$ cat config.mk
export PLATFORM = asap7
export DESIGN_NAME = acc_narrow_out
export DESIGN_NICKNAME = d
export VERILOG_FILES = /design/src/rtl/mac_pkg.sv /design/src/rtl/sat_round.sv /design/src/rtl/acc_narrow_out.sv
export SDC_FILE = /design/constraint.sdc
export NUM_CORES = 1
export LEC_CHECK = 0
export ABC_AREA = 1
export BUFFER_PORTS_ARGS = -buffer_cell BUFx4_ASAP7_75t_R
export CAP_MARGIN = 20
export CORE_UTILIZATION = 31
export CORNER = BC
export DETAILED_ROUTE_END_ITERATION = 8
export GPL_ROUTABILITY_DRIVEN = 0
export PLACE_DENSITY = 0.52
export SLEW_MARGIN = 0
export SYNTH_ARGS = -nofsm -noshare
export SYNTH_HDL_FRONTEND = slang
export SYNTH_SLANG_ARGS = --single-unit
$ cat constraint.sdc
# times in ps, capacitances in fF
create_clock -name clk -period 210 [get_ports clk]
set_clock_uncertainty 5 [all_clocks]
set_input_delay 21 -clock clk [delete_from_list [all_inputs] [get_ports clk]]
set_output_delay 21 -clock clk [all_outputs]
set_load 0.5 [all_outputs]
$ cat src/rtl/mac_pkg.sv
// Shared MAC datapath constants and word types.
// Latency: n/a (types and constants only).
// Backpressure: n/a.
package mac_pkg;

  localparam int ACC_W    = 20;  // accumulator: 2 guard + 16 product + 2 fraction bits
  localparam int ACC_FRAC = 2;   // fraction LSBs dropped when narrowing
  localparam int RES_W    = 8;   // narrowed result width

  localparam int RES_MAX  = (2 ** (RES_W - 1)) - 1;  // 127
  localparam int RES_MIN  = -(2 ** (RES_W - 1));     // -128

  typedef logic signed [ACC_W-1:0] acc_t;
  typedef logic signed [RES_W-1:0] res_t;

endpackage

$ cat src/rtl/sat_round.sv
// Combinational round-half-up of a signed word, plus signed clip of a rounded word.
// Latency: 0 cycles (pure combinational).
// Backpressure: none; the caller registers the results.
// Ports: din   - signed word to round (IN_W bits)
//        rnd   - din rounded half toward +inf with FRAC LSBs dropped (IN_W-FRAC+1 bits)
//        rin   - rounded word to clip (IN_W-FRAC+1 bits)
//        dout  - rin clipped to the signed OUT_W range
//        clip  - rin was outside the OUT_W range
module sat_round
  import mac_pkg::*;
#(
  parameter int IN_W  = ACC_W,
  parameter int FRAC  = ACC_FRAC,
  parameter int OUT_W = RES_W
) (
  input  logic [IN_W-1:0]      din,
  output logic [IN_W-FRAC:0]   rnd,
  input  logic [IN_W-FRAC:0]   rin,
  output logic [OUT_W-1:0]     dout,
  output logic                 clip
);

  localparam int RW = IN_W - FRAC + 1;
  localparam logic signed [IN_W:0] HALF = (IN_W + 1)'(1) << (FRAC - 1);

  // Adding half an LSB and flooring equals (din >>> FRAC) + din[FRAC-1].
  // One extra bit of headroom keeps the most positive input from wrapping.
  logic signed [IN_W:0] biased;
  assign biased = $signed({din[IN_W-1], din}) + HALF;
  assign rnd    = RW'(biased >>> FRAC);

  // Value fits in OUT_W bits only if every bit above the OUT_W sign bit
  // matches the word's own sign.
  logic clip_hi;
  logic clip_lo;
  assign clip_hi = !rin[RW-1] &&  (|rin[RW-2:OUT_W-1]);
  assign clip_lo =  rin[RW-1] && !(&rin[RW-2:OUT_W-1]);

  always_comb begin
    dout = rin[OUT_W-1:0];
    if (clip_hi) begin
      dout = {1'b0, {(OUT_W-1){1'b1}}};
    end else if (clip_lo) begin
      dout = {1'b1, {(OUT_W-1){1'b0}}};
    end
  end

  assign clip = clip_hi | clip_lo;

endmodule

$ cat src/rtl/acc_narrow_out.sv
// Narrows the signed accumulator to OUT_W bits (round half up, then saturate) with clip statistics.
// Latency: 2 cycles from input acceptance to out_valid; 1 sample/cycle; 2-sample capacity.
// Backpressure: in_ready = !s1_valid || !s2_valid || out_ready (combinational, no bubble).
// Ports: clk, rst (async active-low); in_valid/in_ready/in_data accumulator input;
//        out_valid/out_ready/out_data/out_sat narrowed result; clr_stats clears
//        sat_sticky/sat_count, which track accepted clipped results.
module acc_narrow_out
  import mac_pkg::*;
#(
  parameter int IN_W  = ACC_W,
  parameter int FRAC  = ACC_FRAC,
  parameter int OUT_W = RES_W,
  parameter int CNT_W = 8
) (
  input  logic             clk,
  input  logic             rst,
  input  logic             in_valid,
  output logic             in_ready,
  input  logic [IN_W-1:0]  in_data,
  output logic             out_valid,
  input  logic             out_ready,
  output logic [OUT_W-1:0] out_data,
  output logic             out_sat,
  input  logic             clr_stats,
  output logic             sat_sticky,
  output logic [CNT_W-1:0] sat_count
);

  localparam int RW = IN_W - FRAC + 1;

  logic          s1_valid;
  logic [RW-1:0] s1_r;
  logic          s2_valid;
  logic          s1_ready;
  logic          s2_ready;

  logic [RW-1:0]    rnd;
  logic [OUT_W-1:0] sat_d;
  logic             sat_c;
  logic             sat_ev;

  // Round on the input word, clip on the stage-1 register.
  sat_round #(
    .IN_W  (IN_W),
    .FRAC  (FRAC),
    .OUT_W (OUT_W)
  ) u_sat_round (
    .din  (in_data),
    .rnd  (rnd),
    .rin  (s1_r),
    .dout (sat_d),
    .clip (sat_c)
  );

  assign s2_ready  = !s2_valid || out_ready;
  assign s1_ready  = !s1_valid || s2_ready;
  assign in_ready  = s1_ready;
  assign out_valid = s2_valid;

  // A statistics event is a clipped result actually handed downstream.
  assign sat_ev = s2_valid && out_ready && out_sat;

  always_ff @(posedge clk or negedge rst) begin
    if (!rst) begin
      s1_valid <= 1'b0;
      s1_r     <= '0;
      s2_valid <= 1'b0;
      out_data <= '0;
      out_sat  <= 1'b0;
    end else begin
      if (s1_ready) begin
        s1_valid <= in_valid;
        if (in_valid) begin
          s1_r <= rnd;
        end
      end
      // Output registers only load on advance, so a stalled result holds steady.
      if (s2_ready) begin
        s2_valid <= s1_valid;
        if (s1_valid) begin
          out_data <= sat_d;
          out_sat  <= sat_c;
        end
      end
    end
  end

  always_ff @(posedge clk or negedge rst) begin
    if (!rst) begin
      sat_sticky <= 1'b0;
      sat_count  <= '0;
    end else if (clr_stats) begin
      // An event in the clearing cycle lands after the clear.
      sat_sticky <= sat_ev;
      sat_count  <= sat_ev ? CNT_W'(1) : '0;
    end else if (sat_ev) begin
      sat_sticky <= 1'b1;
      if (sat_count != '1) begin
        sat_count <= sat_count + CNT_W'(1);
      end
    end
  end

endmodule

* Word level (Yosys, flattened, before mapping)
Cells that the tools add are included.
** Storage, ports and cells
- Word-level logic and storage cells :: 36
- Register bits :: 39
- Output and inout port bits :: 20
- Input port bits :: 25
** Cells by class
- Equality and inequality tests :: 1
- Bitwise logic cells :: 1
- Multiplexer cells :: 8
- $add $sub $neg :: 2
- Reductions and logical operators :: 17
** Operator list (number)
- $mux 8 :: 5
- $add 20x3->21 const B :: 1
- $reduce_and 11->1 :: 1
- $reduce_or 11->1 :: 1
- $add 8x1->8 const B :: 1
- $ne 8x8->1 const B :: 1
- $reduce_and 2->1 :: 3
- $logic_and 1x1->1 :: 4
- $logic_not 1->1 :: 4
- $reduce_bool 2->1 :: 2
- $mux 1 :: 3
- $logic_or 1x1->1 :: 2
- $or 1x1->1 :: 1

* Longest topological paths before layout
Gate-level depths: netlist of the first run.
- Depth after elaboration :: 5
- Depth in mapped cells :: 10
- Mapped depth without buffers :: 8

* Modules after synthesis
A second synthesis of the first run with hierarchy kept.
** Unflattened totals
- Cell total of the unflattened synthesis :: 300
- Area, all modules :: 38.652 µm²
** By module, submodules not included
- acc_narrow_out :: cells each 201, seq. area each 14.784 µm², area an instance 28.125 µm², times used 1
- sat_round :: cells each 99, seq. area each 0.000 µm², area an instance 10.527 µm², times used 1

* Worst setup path after synthesis of the first run
Ideal clock, no wire load.
- Kind :: register to register
- Start :: reg sat_count[1]
- End :: reg sat_count[5]
- Path buffers :: 1
- Library setup time :: 15.4 ps
- Setup slack :: 15.1 ps
- Arrival time :: 174.5 ps
- Stages on the path, launching flop included :: 10
- Clock period less this slack :: 194.9 ps
- Required time :: 189.6 ps
- Cell sequence :: DFFASRHQNx1 -> NOR2x2 -> NAND2x2 -> NOR2x2 -> NAND2x2 -> NOR2x2 -> AOI21x1 -> BUFx6f -> NAND2x2 -> OAI21x1
** Between the ends
- Cells in the longest elaborated chain, start to end :: 4
- Elaborated cells between the ends (all ways) :: 7
- Classes of those cells :: 1 x add/sub; 1 x eq/ne; 3 x mux; 2 x reduce/logical
** Ends and longest elaborated chain
- start, declared :: line acc_narrow_out.sv:26 : output logic [CNT_W-1:0] sat_count
- start signal, assigned :: line acc_narrow_out.sv:95 : sat_count <= sat_ev ? CNT_W'(1) : '0;
- start signal, assigned :: line acc_narrow_out.sv:99 : sat_count <= sat_count + CNT_W'(1);
- $add 8x1->8 :: line acc_narrow_out.sv:99
- $mux 8 :: line acc_narrow_out.sv:98 : if (sat_count != '1) begin
- $mux 8 :: line acc_narrow_out.sv:96 : end else if (sat_ev) begin
- $mux 8 :: line acc_narrow_out.sv:92 : end else if (clr_stats) begin
Parallel ways exist; a longest one is shown, timed or not. The select of a mux whose other input is x is not followed.
A chain may end at the register's enable or synchronous reset.

* Final worst setup path of the first run
- Start :: reg s2_valid, in the netlist out_valid
- End :: out in_ready
** Between the ends
- Cells in the longest elaborated chain, start to end :: 3
** Ends and longest elaborated chain
- start, declared :: line acc_narrow_out.sv:33 : logic s2_valid;
- start signal, assigned :: line acc_narrow_out.sv:79 : s2_valid <= s1_valid;
- $logic_not 1->1 :: line acc_narrow_out.sv:55 : assign s2_ready = !s2_valid || out_ready;
- $logic_or 1x1->1 :: line acc_narrow_out.sv:55
- $logic_or 1x1->1 :: line acc_narrow_out.sv:56 : assign s1_ready = !s1_valid || s2_ready;
- end, declared :: line acc_narrow_out.sv:18 : output logic in_ready,
No other way between the ends.

==> run summary, run 1 <==
For the worst slew margin relative to its limit, the log shows 0.766. The portion of the post-synthesis area used by sequential elements was 0.409; the placeable core region was 113 sq um. The number of gates resized after CTS was 0.

After detailed routing, the total wire length is 621 um. The library cell used most frequently in the layout, excluding fill and tap cells, is BUFx4_ASAP7_75t_R. Setup repair after global routing left no endpoint under its margin. The height of the chip is 12.8 um, and the deepest clock path buffer count is 2. Total power for the finished layout comes to 712 uW.

At the worst endpoint, the required time is 184 ps. 0 antenna diodes ended up in the layout. For this design the top-level I/O count stands at 45.

The number of levels in the clock H-tree is 2. For the initial core utilization, the log shows 0.319. For the worst-skew pair, the clock arrives at the later sink with an insertion delay of 42 ps. After clock tree synthesis, the setup repair step added 0 buffers. The floorplan step defined a die boundary enclosing 164 sq um.

Clock tree synthesis inserted a total of 5 buffers. The async set or reset register ratio after synthesis was 1.00; the shortest period the worst path allows was 194 ps. In the final layout, the multi-input gates occupy 18.4 sq um. The run gives 272 as the instance count of the mapped netlist. The run gives 0.0498 as the total routing resource utilization after global routing. The smallest hold slack is 2.66 ps, and the adder-cell share of the synthesized area is 0. Fill cells in the final layout number 595. The synthesized netlist occupies a cell area of 36.1 sq um. Number of synthesized register bits: 39. The final design area excluding fillers is 46.1 sq um. The xor/xnor share of the synthesized area works out to 0.0222.

The total overflow left after global routing is 0. Along the worst path, the maximum fanout reaches 4. Clock-pin slew was measured on the worst setup and hold paths at 17 ps. The number of global-route vias before repair was 2,359. The critical path in this run is classified as reg -> out. In this run the clock root is driven by a BUFx4_ASAP7_75t_R. Once placement completed, the tool counted placed cells totaling 433. The worst setup path is captured at an output pin. In the routed design, unresolved DRC markers number 0. The routed layout has 2,383 vias.

The worst-case IR drop observed on VDD is 5.11 mV. After synthesis, the largest family of logic cells by area is simple AND/OR/NAND/NOR gates. The final net count is 399. The total number of yosys warnings was 1. Among all flip-flop cells after synthesis, the most frequent one is DFFASRHQNx1_ASAP7_75t_R.

TritonCTS built the clock tree. The distinct cell type count of the synthesized netlist was 30. Power density of the placed cells: 15,400 nW/um^2. In the layout the commonest cells are 48 x BUFx4_ASAP7_75t_R, 47 x INVx1_ASAP7_75t_R, 39 x DFFASRHQNx1_ASAP7_75t_R, 39 x TIEHIx1_ASAP7_75t_R, 34 x NAND2x1_ASAP7_75t_R. The tightest min-delay check is of the in -> async type.

The floorplan has 39 rows. The area growth from synthesis to layout is 27.7%. The share of final-layout standard cells stronger than drive strength 1 is 0.272. Final cell count without fillers: 453. The compound-gate portion of the synthesized area was 0.193. The half-perimeter wire length after detailed placement came out at 498 um.

The final clock period utilization by the worst path was 0.923; the pin slew with the least headroom to its limit was 75.0 ps. The floorplan die width is 12.8 um, and the count of hold-fix buffers inserted at cts is 12. The starting DRC count in detailed routing is 30, and the total number of clock tree sinks is 39. The number of maximum-capacitance violations was 0; the setup-violating endpoint count in the final report was 0.

During placement, the flow inserted port buffers numbering 43. Arrival time of the worst setup path: 168 ps. Achievable frequency: 5160 MHz. The count of nets left with antenna violations after detail routing was 0; the fraction of the mapped netlist area in simple logic gates was 0.294.

The final count of hold timing violations was 0; the final routed wire length divided by cell count was 1.37 um. The startpoint class of the critical path was a flip-flop. The run gives 23 as the pin count of the biggest net entering global routing.

The number of pins with negative max-slew slack in the final report is 0. The first global-routing pass estimated 1060 um of wire. The total negative setup slack was 0 ps; the mean post-synth cell area was 0.133 sq um. For the detailed-router iteration count before antenna repair, the log shows 3. The flow ran to the end, and the final reports show no timing, DRC or antenna violations. Dividing the detail-routed via count by the number of cells gives 5.26. The tools report the leakage dissipation as 0.0222 uW. Summing all flip-flop and latch instances after layout gives 14.8 sq um.

Once placement finished, the instance area stood at 44.5 sq um.
==> flip-flops by register name, summed over array words and instances, names as in the netlist <==
signal	flops
s1_valid	1
s1_r	19
sat_count	8
sat_sticky	1
out_data	8
out_sat	1
out_valid	1
==> path summary, 6_finish.rpt <==
| check | start | end | slack (ps) | cells after the start |
|---|---|---|---|---|
| max | out_valid | in_ready | 16 | 4 |
| min | rst | s1_valid | 3 | 3 |
| max reg2reg | sat_count[0] | sat_count[1] | 17 | 9 |
| min reg2reg | s1_r[18] | s1_r[18] | 35 | 1 |
| max in group asynchronous | rst | out_data[2] | 144 | 4 |
| min in group clk | in_data[7] | s1_r[6] | 3 | 4 |
==> metrics by stage <==
stage                     worst slack, ps  utilization
final                                16.1        0.408
after global routing                 8.71        0.408
after CTS                            14.0        0.408
after detailed placement             18.9        0.394
after global placement               20.5        0.394
after floorplan                      15.1            -
==> synthesized netlist by cell type, types with 2 or more instances <==
library cell / number / area, sq um
AND4x1_ASAP7_75t_R: 2 / 0.204
NAND2x2_ASAP7_75t_R: 7 / 1.02
AND2x2_ASAP7_75t_R: 8 / 0.700
DFFASRHQNx1_ASAP7_75t_R: 39 / 14.8
OR4x1_ASAP7_75t_R: 2 / 0.204
XOR2x2_ASAP7_75t_R: 3 / 0.481
NAND2x1_ASAP7_75t_R: 34 / 2.97
AND3x1_ASAP7_75t_R: 8 / 0.700
XNOR2x2_ASAP7_75t_R: 2 / 0.321
OAI21x1_ASAP7_75t_R: 19 / 2.22
AO21x1_ASAP7_75t_R: 30 / 2.62
NAND3x1_ASAP7_75t_R: 3 / 0.481
NOR2x2_ASAP7_75t_R: 3 / 0.437
NOR2x1_ASAP7_75t_R: 30 / 2.62
AOI21x1_ASAP7_75t_R: 13 / 1.52
BUFx6f_ASAP7_75t_R: 2 / 0.292
NOR3x1_ASAP7_75t_R: 5 / 0.802
BUFx2_ASAP7_75t_R: 4 / 0.292
INVx1_ASAP7_75t_R: 47 / 2.06
==> cells by family after synthesis <==
kind of cell              count (synthesis)
buffers and inverters                    56
AOI/OAI and AO/OA                        66
other                                     1
DFF                                      39
and+or+nand+nor                         105
xor gates and xnor gates                  5
==> report_power, final <==
part / total, uW / internal [uW] / switching, uW
registers: 306 / 272 / 34.4
logic: 242 / 123 / 119
clock network: 164 / 68.2 / 95.5
total: 712 / 463 / 248
==> routing by layer <==
layer | vias up | routed length, um | global-route usage
M1 | 1017 | - | -
M2 | 1275 | 268 | 0.112
M3 | 71 | 293 | 0.0975
M4 | 20 | 36 | 0.0170
M5 | 0 | 23 | 0.0181
M6 | 0 | 0 | 0
M7 | - | 0 | 0
==> final cells by class <==
| type | instances | area share |
|---|---|---|
| Tie cell | 39 | 0.0370 |
| Clock inverter | 2 | 0.00316 |
| Sequential cell | 39 | 0.320 |
| Tap cell | 78 | 0.0493 |
| Multi-Input combinational cell | 176 | 0.399 |
| Inverter | 48 | 0.0458 |
| Clock buffer | 6 | 0.0126 |
| Timing Repair Buffer | 65 | 0.133 |
==> critical path, cell delays in order (launching register included) <==
cell                     delay (ps)
DFFASRHQNx1_ASAP7_75t_R          51
NOR2x1_ASAP7_75t_R               20
AND2x2_ASAP7_75t_R               20
INVx1_ASAP7_75t_R                13
BUFx4_ASAP7_75t_R                21
Power figures use the tool's default switching activity.
==> run 2, diff against run 1 <==
CTS_BUF_LIST = BUFx8_ASAP7_75t_R   (was default)
==> run summary, run 2 (synthesized netlist as in run 1, its figures left out) <==
The initial core utilization is 0.319 (unchanged), and the final cell count without fillers is 446 (-1.5%). The floorplan die width came out at 12.8 um (unchanged). Leaving out fill and tap cells, the most frequent cell in the layout is INVx1_ASAP7_75t_R.

The worst setup path is captured at a flip-flop. The clock buffer count from CTS is 5 (unchanged), and the final routed wire length divided by cell count is 1.36 um (-0.72%). The total number of clock tree sinks is 39 (unchanged). The quantity of I/O buffers inserted on ports is 43 (unchanged). The run gives 591 (-0.67%) as the count of filler cells inserted in the layout. The shortest period the worst path allows was 192 ps (-1.69 ps); the flip-flop count of the largest register, all copies and words added was 19 (unchanged).

The run gives 2 (unchanged) as the deepest clock path buffer count. The maximum net fanout on the critical path is 7 (+3). The via count is 2,356 (-1.1%). For the number of cells upsized or downsized after cts, the log shows 0 (unchanged). s1_r holds more flip-flops than any other register.

The power density of the placed cells is 16,500 nW/um^2 (+7.3%), and the final clock period utilization by the worst path is 0.915 (-0.00805). The cell type of the slowest stage on the worst timing path is DFFASRHQNx1_ASAP7_75t_R. The number of global-route vias before repair is 2,340 (-0.81%). The tools report the number of levels in the clock H-tree as 2 (unchanged).

The peak supply drop is 5.39 mV (+5.5%), and the number of buffers and inverters on the critical path is 1 (-1). Arrival time of the worst setup path: 211 ps (+43 ps). The tools report the global-route wire length before repair as 1040 um (-1.9%). Placement-stage worst setup slack: 18.9 ps (unchanged). For the placed instance count, the log shows 433 (unchanged). The height of the chip came out at 12.8 um (unchanged). Number of pins with negative max-slew slack in the final report: 0 (unchanged). The leakage dissipation came out at 0.0222 uW (+0.22%). The clock-pin slew on the worst setup and hold paths works out to 13 ps (-4 ps). Among cell families on the critical path, the largest total delay comes from simple AND/OR/NAND/NOR gates. The utilization of the core after routing is 0.406 (-0.00155), and the achievable frequency is 5200 MHz (+0.88%). In the final layout, the registers with the most flip-flops are s1_r (19), out_data (8), sat_count (8). The critical path class was reg -> reg. The slack of the critical path was 17.8 ps (+1.69 ps). The count of nets left with antenna violations after detail routing was 0 (unchanged). The run gives 0 (unchanged) as the setup-violating endpoint count in the final report. The number of maximum-capacitance violations is 0 (unchanged), and the half-perimeter wire length after detailed placement is 498 um (unchanged). The share of final-layout standard cells stronger than drive strength 1 came out at 0.255 (-0.0166). The via-per-instance ratio works out to 5.28 (+0.42%).

The flow ran to the end, and the final reports show no timing, DRC or antenna violations. TritonCTS built the clock tree. The cell seen most often among critical-path stages is NOR2x2_ASAP7_75t_R. The library cells used most frequently in the layout, excluding fill and tap cells, are 48 x INVx1_ASAP7_75t_R, 43 x BUFx4_ASAP7_75t_R, 39 x DFFASRHQNx1_ASAP7_75t_R, 39 x TIEHIx1_ASAP7_75t_R, 34 x NAND2x1_ASAP7_75t_R. The final global-route overflow total was 0 (unchanged); the pin slew with the least headroom to its limit was 72.6 ps (-2.42 ps).

Setup repair after global routing left no endpoint under its margin. Total routing resource utilization after global routing: 0.0489 (-0.000899). The run gives 0 (unchanged) as the DRC violation count after routing.

The critical path's largest stage delay is 48 ps (-2 ps). The number of rows created at floorplan came out at 39 (unchanged). The total negative setup slack was 0 ps (unchanged). The path category of the worst min-delay check is in -> async. The CTS root buffer is BUFx8_ASAP7_75t_R. The tools report the source-to-sink clock delay at the later pin of the worst-skew pair as 37 ps (-5 ps). STA classifies the critical path startpoint as a flip-flop. The logs give 392 (-1.8%) for the final net count and 2 (-1) for the detailed-router iteration count before antenna repair.

The growth of design area from synthesis to finish is 27.2%, and the area of the die is 164 sq um (unchanged). The signal on the critical path passes through NOR2x2, NAND2x2, NOR2x2, NAND2x2, NOR2x2, AOI21x1, BUFx3, NAND2x1, OAI21x1. For the worst slew margin relative to its limit, the log shows 0.773 (+0.00757). The pin count of the biggest net entering global routing was 40 (+74%); the required time at the endpoint of the critical path was 229 ps (+45 ps). The logs give 0 (unchanged) for the final count of hold timing violations and 46 (+53%) for the starting DRC count in detailed routing. The run gives 45 (unchanged) as the count of pins on the block boundary. The tools report the aggregate routed wire length as 607 um (-2.3%). The antenna diode instance count was 0 (unchanged); the placeable core region was 113 sq um (unchanged).
## run 2: cell types whose count changed in the layout (fill, tap and decap cells not counted), sizes merged
cell  delta
BUF      -8
INV      +1
## run 2: layout make-up
| class | instances | area [sq um] | share of cell area |
|---|---|---|---|
| Multi-Input combinational cell | 176 | 18.4 | 0.400 |
| Clock inverter | 3 | 0.190 | 0.00412 |
| Sequential cell | 39 | 14.8 | 0.322 |
| Tap cell | 78 | 2.27 | 0.0495 |
| Timing Repair Buffer | 58 | 5.63 | 0.122 |
| Clock buffer | 5 | 0.875 | 0.0190 |
| Inverter | 48 | 2.11 | 0.0460 |
| Tie cell | 39 | 1.71 | 0.0371 |
## run 2: worst paths after layout
| kind | startpoint | end | cells after the start | slack, ps |
|---|---|---|---|---|
| worst max-delay path | sat_count[0] | sat_count[1] | 9 | 18 |
| worst min-delay path | rst | sat_count[2] | 2 | 2 |
| worst max register to register | sat_count[0] | sat_count[1] | 9 | 18 |
| worst min register to register | s1_r[18] | s1_r[18] | 1 | 35 |
| max in group asynchronous | rst | s1_r[0] | 2 | 179 |
| min in group clk | clr_stats | sat_count[0] | 3 | 2 |
## run 2: layer usage
layer	global-route usage	vias to the layer above	wire length, um
M1	-	1003	-
M7	0	-	0
M6	0	0	0
M4	0.0185	25	39
M2	0.108	1261	256
M3	0.0955	67	288
M5	0.0188	0	23
## run 2: where the power goes
group	switching [uW]	total [uW]	internal, uW
Sequential	34.5	308	273
Combinational	118	239	121
Clock	101	214	114
Total	253	761	508
## run 2: timing repair
item,4_1_cts,5_1_grt
endpoints found under the hold margin,43,0
hold buffers,5,0
setup buffers,0,0
## run 2: stage by stage
step                      cell area (sq um)  hold slack (ps)  total power, uW
after floorplan                        37.8           -0.903              467
after global placement                 44.5             30.0              551
after detailed placement               44.5             30.0              552
after CTS                              46.0             1.16              769
after global routing                   46.0             2.02              791
final                                  46.0             1.50              761
==> run 3, diff against run 2 <==
--- a/config.mk
+++ b/config.mk
@@ -8,3 +8,2 @@
 export ABC_AREA = 1
-export BUFFER_PORTS_ARGS = -buffer_cell BUFx4_ASAP7_75t_R
 export CAP_MARGIN = 20
@@ -14,4 +13,5 @@
 export DETAILED_ROUTE_END_ITERATION = 8
+export DONT_BUFFER_PORTS = 1
 export GPL_ROUTABILITY_DRIVEN = 0
-export PLACE_DENSITY = 0.52
+export PLACE_DENSITY = 0.48
 export SLEW_MARGIN = 0
==> constraint.sdc (replaced) <==
# times in ps, capacitances in fF
create_clock -name clk -period 210 [get_ports clk]
set_clock_uncertainty 5 [all_clocks]
set_input_delay 42 -clock clk [delete_from_list [all_inputs] [get_ports clk]]
set_output_delay 42 -clock clk [all_outputs]
set_load 0.5 [all_outputs]
==> run summary, run 3 (synthesized netlist as in run 1, its figures left out) <==
The flow ran to the end, and the final reports show no timing, DRC or antenna violations. The critical path is of the reg -> reg type. The height of the chip is 12.8 um (unchanged). The logs give 5 (unchanged) for the clock buffer count from CTS and 2,230 (-5.3%) for the via count. The run gives 113 sq um (unchanged) as the placeable core region. The reg-to-reg critical path endpoint was sat_count[2]. The run gives 229 ps (about the same) as the required time at the endpoint of the critical path. The via-per-instance ratio works out to 5.55 (+5.0%).

The setup-violating endpoint count in the final report came out at 0 (unchanged). The worst setup path is launched from a flip-flop. The tools report the smallest hold slack as 0.927 ps (-0.575 ps).

Setup repair after global routing left no endpoint under its margin. The signal on the critical path passes through NOR2x1, NAND2x2, NOR2x2, NAND2x2, NOR2x2, AOI21x1, BUFx6f, NAND2x1, OAI21x1. The area of the die is 164 sq um (unchanged), and the shortest period the worst path allows is 196 ps (+3.39 ps).

The source-to-sink clock delay at the later pin of the worst-skew pair is 37 ps (about the same), and the aggregate routed wire length is 626 um (+3.1%). The post-CTS setup-driven buffer insertion count came out at 0 (unchanged). The register with the most flip-flops in the final layout is s1_r.

The deepest clock path buffer count is 2 (unchanged). The final global-route overflow total was 0 (unchanged). The tools report the switching power of the nets as 244 uW (-3.3%). Worst slew margin relative to its limit: 0.601 (-0.172).

The element type at the critical path end was a flip-flop. The startpoint of the most critical hold path was clr_stats. For the number of pins with negative max-slew slack in the final report, the log shows 0 (unchanged). In the final layout, the registers with the most flip-flops are s1_r (19), out_data (8), sat_count (8). Clock tree synthesis selected as its root buffer the cell BUFx8_ASAP7_75t_R. Total negative setup slack: 0 ps (unchanged).

Leaving out fill and tap cells, the most frequent cells in the layout are 47 x INVx1_ASAP7_75t_R, 39 x DFFASRHQNx1_ASAP7_75t_R, 39 x TIEHIx1_ASAP7_75t_R. Achievable frequency: 5110 MHz (-1.7%). The arrival time of the worst setup path was 214 ps (+3 ps). The final count of hold timing violations is 0 (unchanged).

The internal cell power is 465 uW (-8.4%), and the number of rows created at floorplan is 39 (unchanged). For the starting DRC count in detailed routing, the log shows 28 (-39%). Cell class contributing the biggest share of worst-path delay: simple AND/OR/NAND/NOR gates. The count of nets left with antenna violations after detail routing is 0 (unchanged). The initial core utilization is 0.319 (unchanged), and the critical path's largest stage delay is 52 ps (+3 ps).

The internal reg-to-reg setup slack is 14 ps (-3 ps), and the portion of total power attributed to combinational logic is 0.251 (-0.063). The growth of design area from synthesis to finish is 15.1%, and the DRC violation count after routing is 0 (unchanged). The leakage dissipation is 0.0187 uW (-16%). The number of global-route vias before repair is 2,214 (-5.4%). The library cell used most frequently in the layout, excluding fill and tap cells, is INVx1_ASAP7_75t_R. The tools report the global-route wire length before repair as 1060 um (+1.5%). The quantity of I/O buffers inserted on ports is 0 (-100%), and the final routed wire length divided by cell count is 1.56 um (+14%). Pin slew with the least headroom to its limit: 128 ps (+55.0 ps). Share of final-layout standard cells stronger than drive strength 1: 0.157 (-0.0980). The startpoint of the most critical register-to-register path is sat_count[2]. The run gives 348 (-11%) as the final net count. The floorplan die width is 12.8 um (unchanged), and the placement-stage worst setup slack is 15.5 ps (-3.42 ps). The logs give 0 (unchanged) for the antenna diode instance count and 14.4 ps (-3.39 ps) for the slack of the critical path. For the peak supply drop, the log shows 6.07 mV (+13%).

The worst-case hold path end point is sat_count[0]. TritonCTS built the clock tree. The final clock period utilization by the worst path was 0.932 (+0.0161); the number of maximum-capacitance violations was 0 (unchanged).

The logic depth of the worst register-to-register path is 9 (unchanged). The number of levels in the clock H-tree came out at 2 (unchanged). The overall power of the completed layout came out at 710 uW (-6.7%).

The tools report the total routing resource utilization after global routing as 0.0500 (+0.00107). The utilization of the core after routing was 0.368 (-0.0387). The cell type of the slowest stage on the worst timing path is DFFASRHQNx1_ASAP7_75t_R.

The worst hold path belongs to the class in -> reg. The worst hold path stage count works out to 2. The clock-pin slew on the worst setup and hold paths was 13 ps (about the same); the detailed-router iteration count before antenna repair was 2 (unchanged). The count of pins on the block boundary is 45 (unchanged), and the power density of the placed cells is 17,100 nW/um^2 (+3.1%).

The tools report the half-perimeter wire length after detailed placement as 491 um (-1.3%). The switching part of the total was 0.344 (+0.0120). Flip-flop count of the largest register, all copies and words added: 19 (unchanged). The logs give 0.314 (+0.032) for the clock network fraction of total power and 0.435 (+0.031) for the sequential share of power.

For the total number of clock tree sinks, the log shows 39 (unchanged). The number of buffers and inverters on the critical path is 1 (unchanged). Maximum net fanout on the critical path: 9 (+2). The tools report the pin count of the biggest net entering global routing as 40 (unchanged).
-- run 3: routing by layer --
metal | wire length [um] | GRT usage
M5 | 33 | 0.0223
M6 | 0 | 0
M7 | 0 | 0
M3 | 279 | 0.0932
M4 | 61 | 0.0216
M2 | 251 | 0.110
-- run 3: power by group through the flow --
stage                     clock, uW  combinational [uW]  sequential [uW]
after detailed placement          0                 173              314
after CTS                       228                 181              310
final                           223                 178              309
after global placement            0                 172              313
after floorplan                   0                 157              310
after global routing            236                 192              312
-- run 3: how the worst max path moves through the flow --
stage,slack (ps),startpoint,end,cells after the start
5_1_grt,6,sat_count[2],sat_count[2],9
4_1_cts,14,sat_count[2],sat_count[2],9
3_3_place_gp,17,sat_count[2],sat_count[2],9
2_1_floorplan,15,sat_count[1],sat_count[5],9
6_report,14,sat_count[2],sat_count[2],9
3_5_place_dp,16,sat_count[2],sat_count[2],9
-- run 3: layout make-up --
| cell class | instances | area, sq um |
|---|---|---|
| Clock buffer | 5 | 0.875 |
| Clock inverter | 3 | 0.233 |
| Fill cell | 575 | 71.6 |
| Inverter | 48 | 2.11 |
| Multi-Input combinational cell | 176 | 18.4 |
| Sequential cell | 39 | 14.8 |
| Tap cell | 78 | 2.27 |
| Tie cell | 39 | 1.71 |
| Timing Repair Buffer | 14 | 1.21 |
-- run 3: through the flow --
step,std cells,cell area (sq um)
6_report,402,41.6
5_1_grt,402,41.6
4_1_cts,402,41.6
3_5_place_dp,389,40.1
3_3_place_gp,389,40.1
2_1_floorplan,310,37.8
-- run 3: repair_timing --
item                                   in CTS  in global routing
resized for setup                           0                  0
hold buffers                                5                  0
endpoints found under the hold margin      43                  0
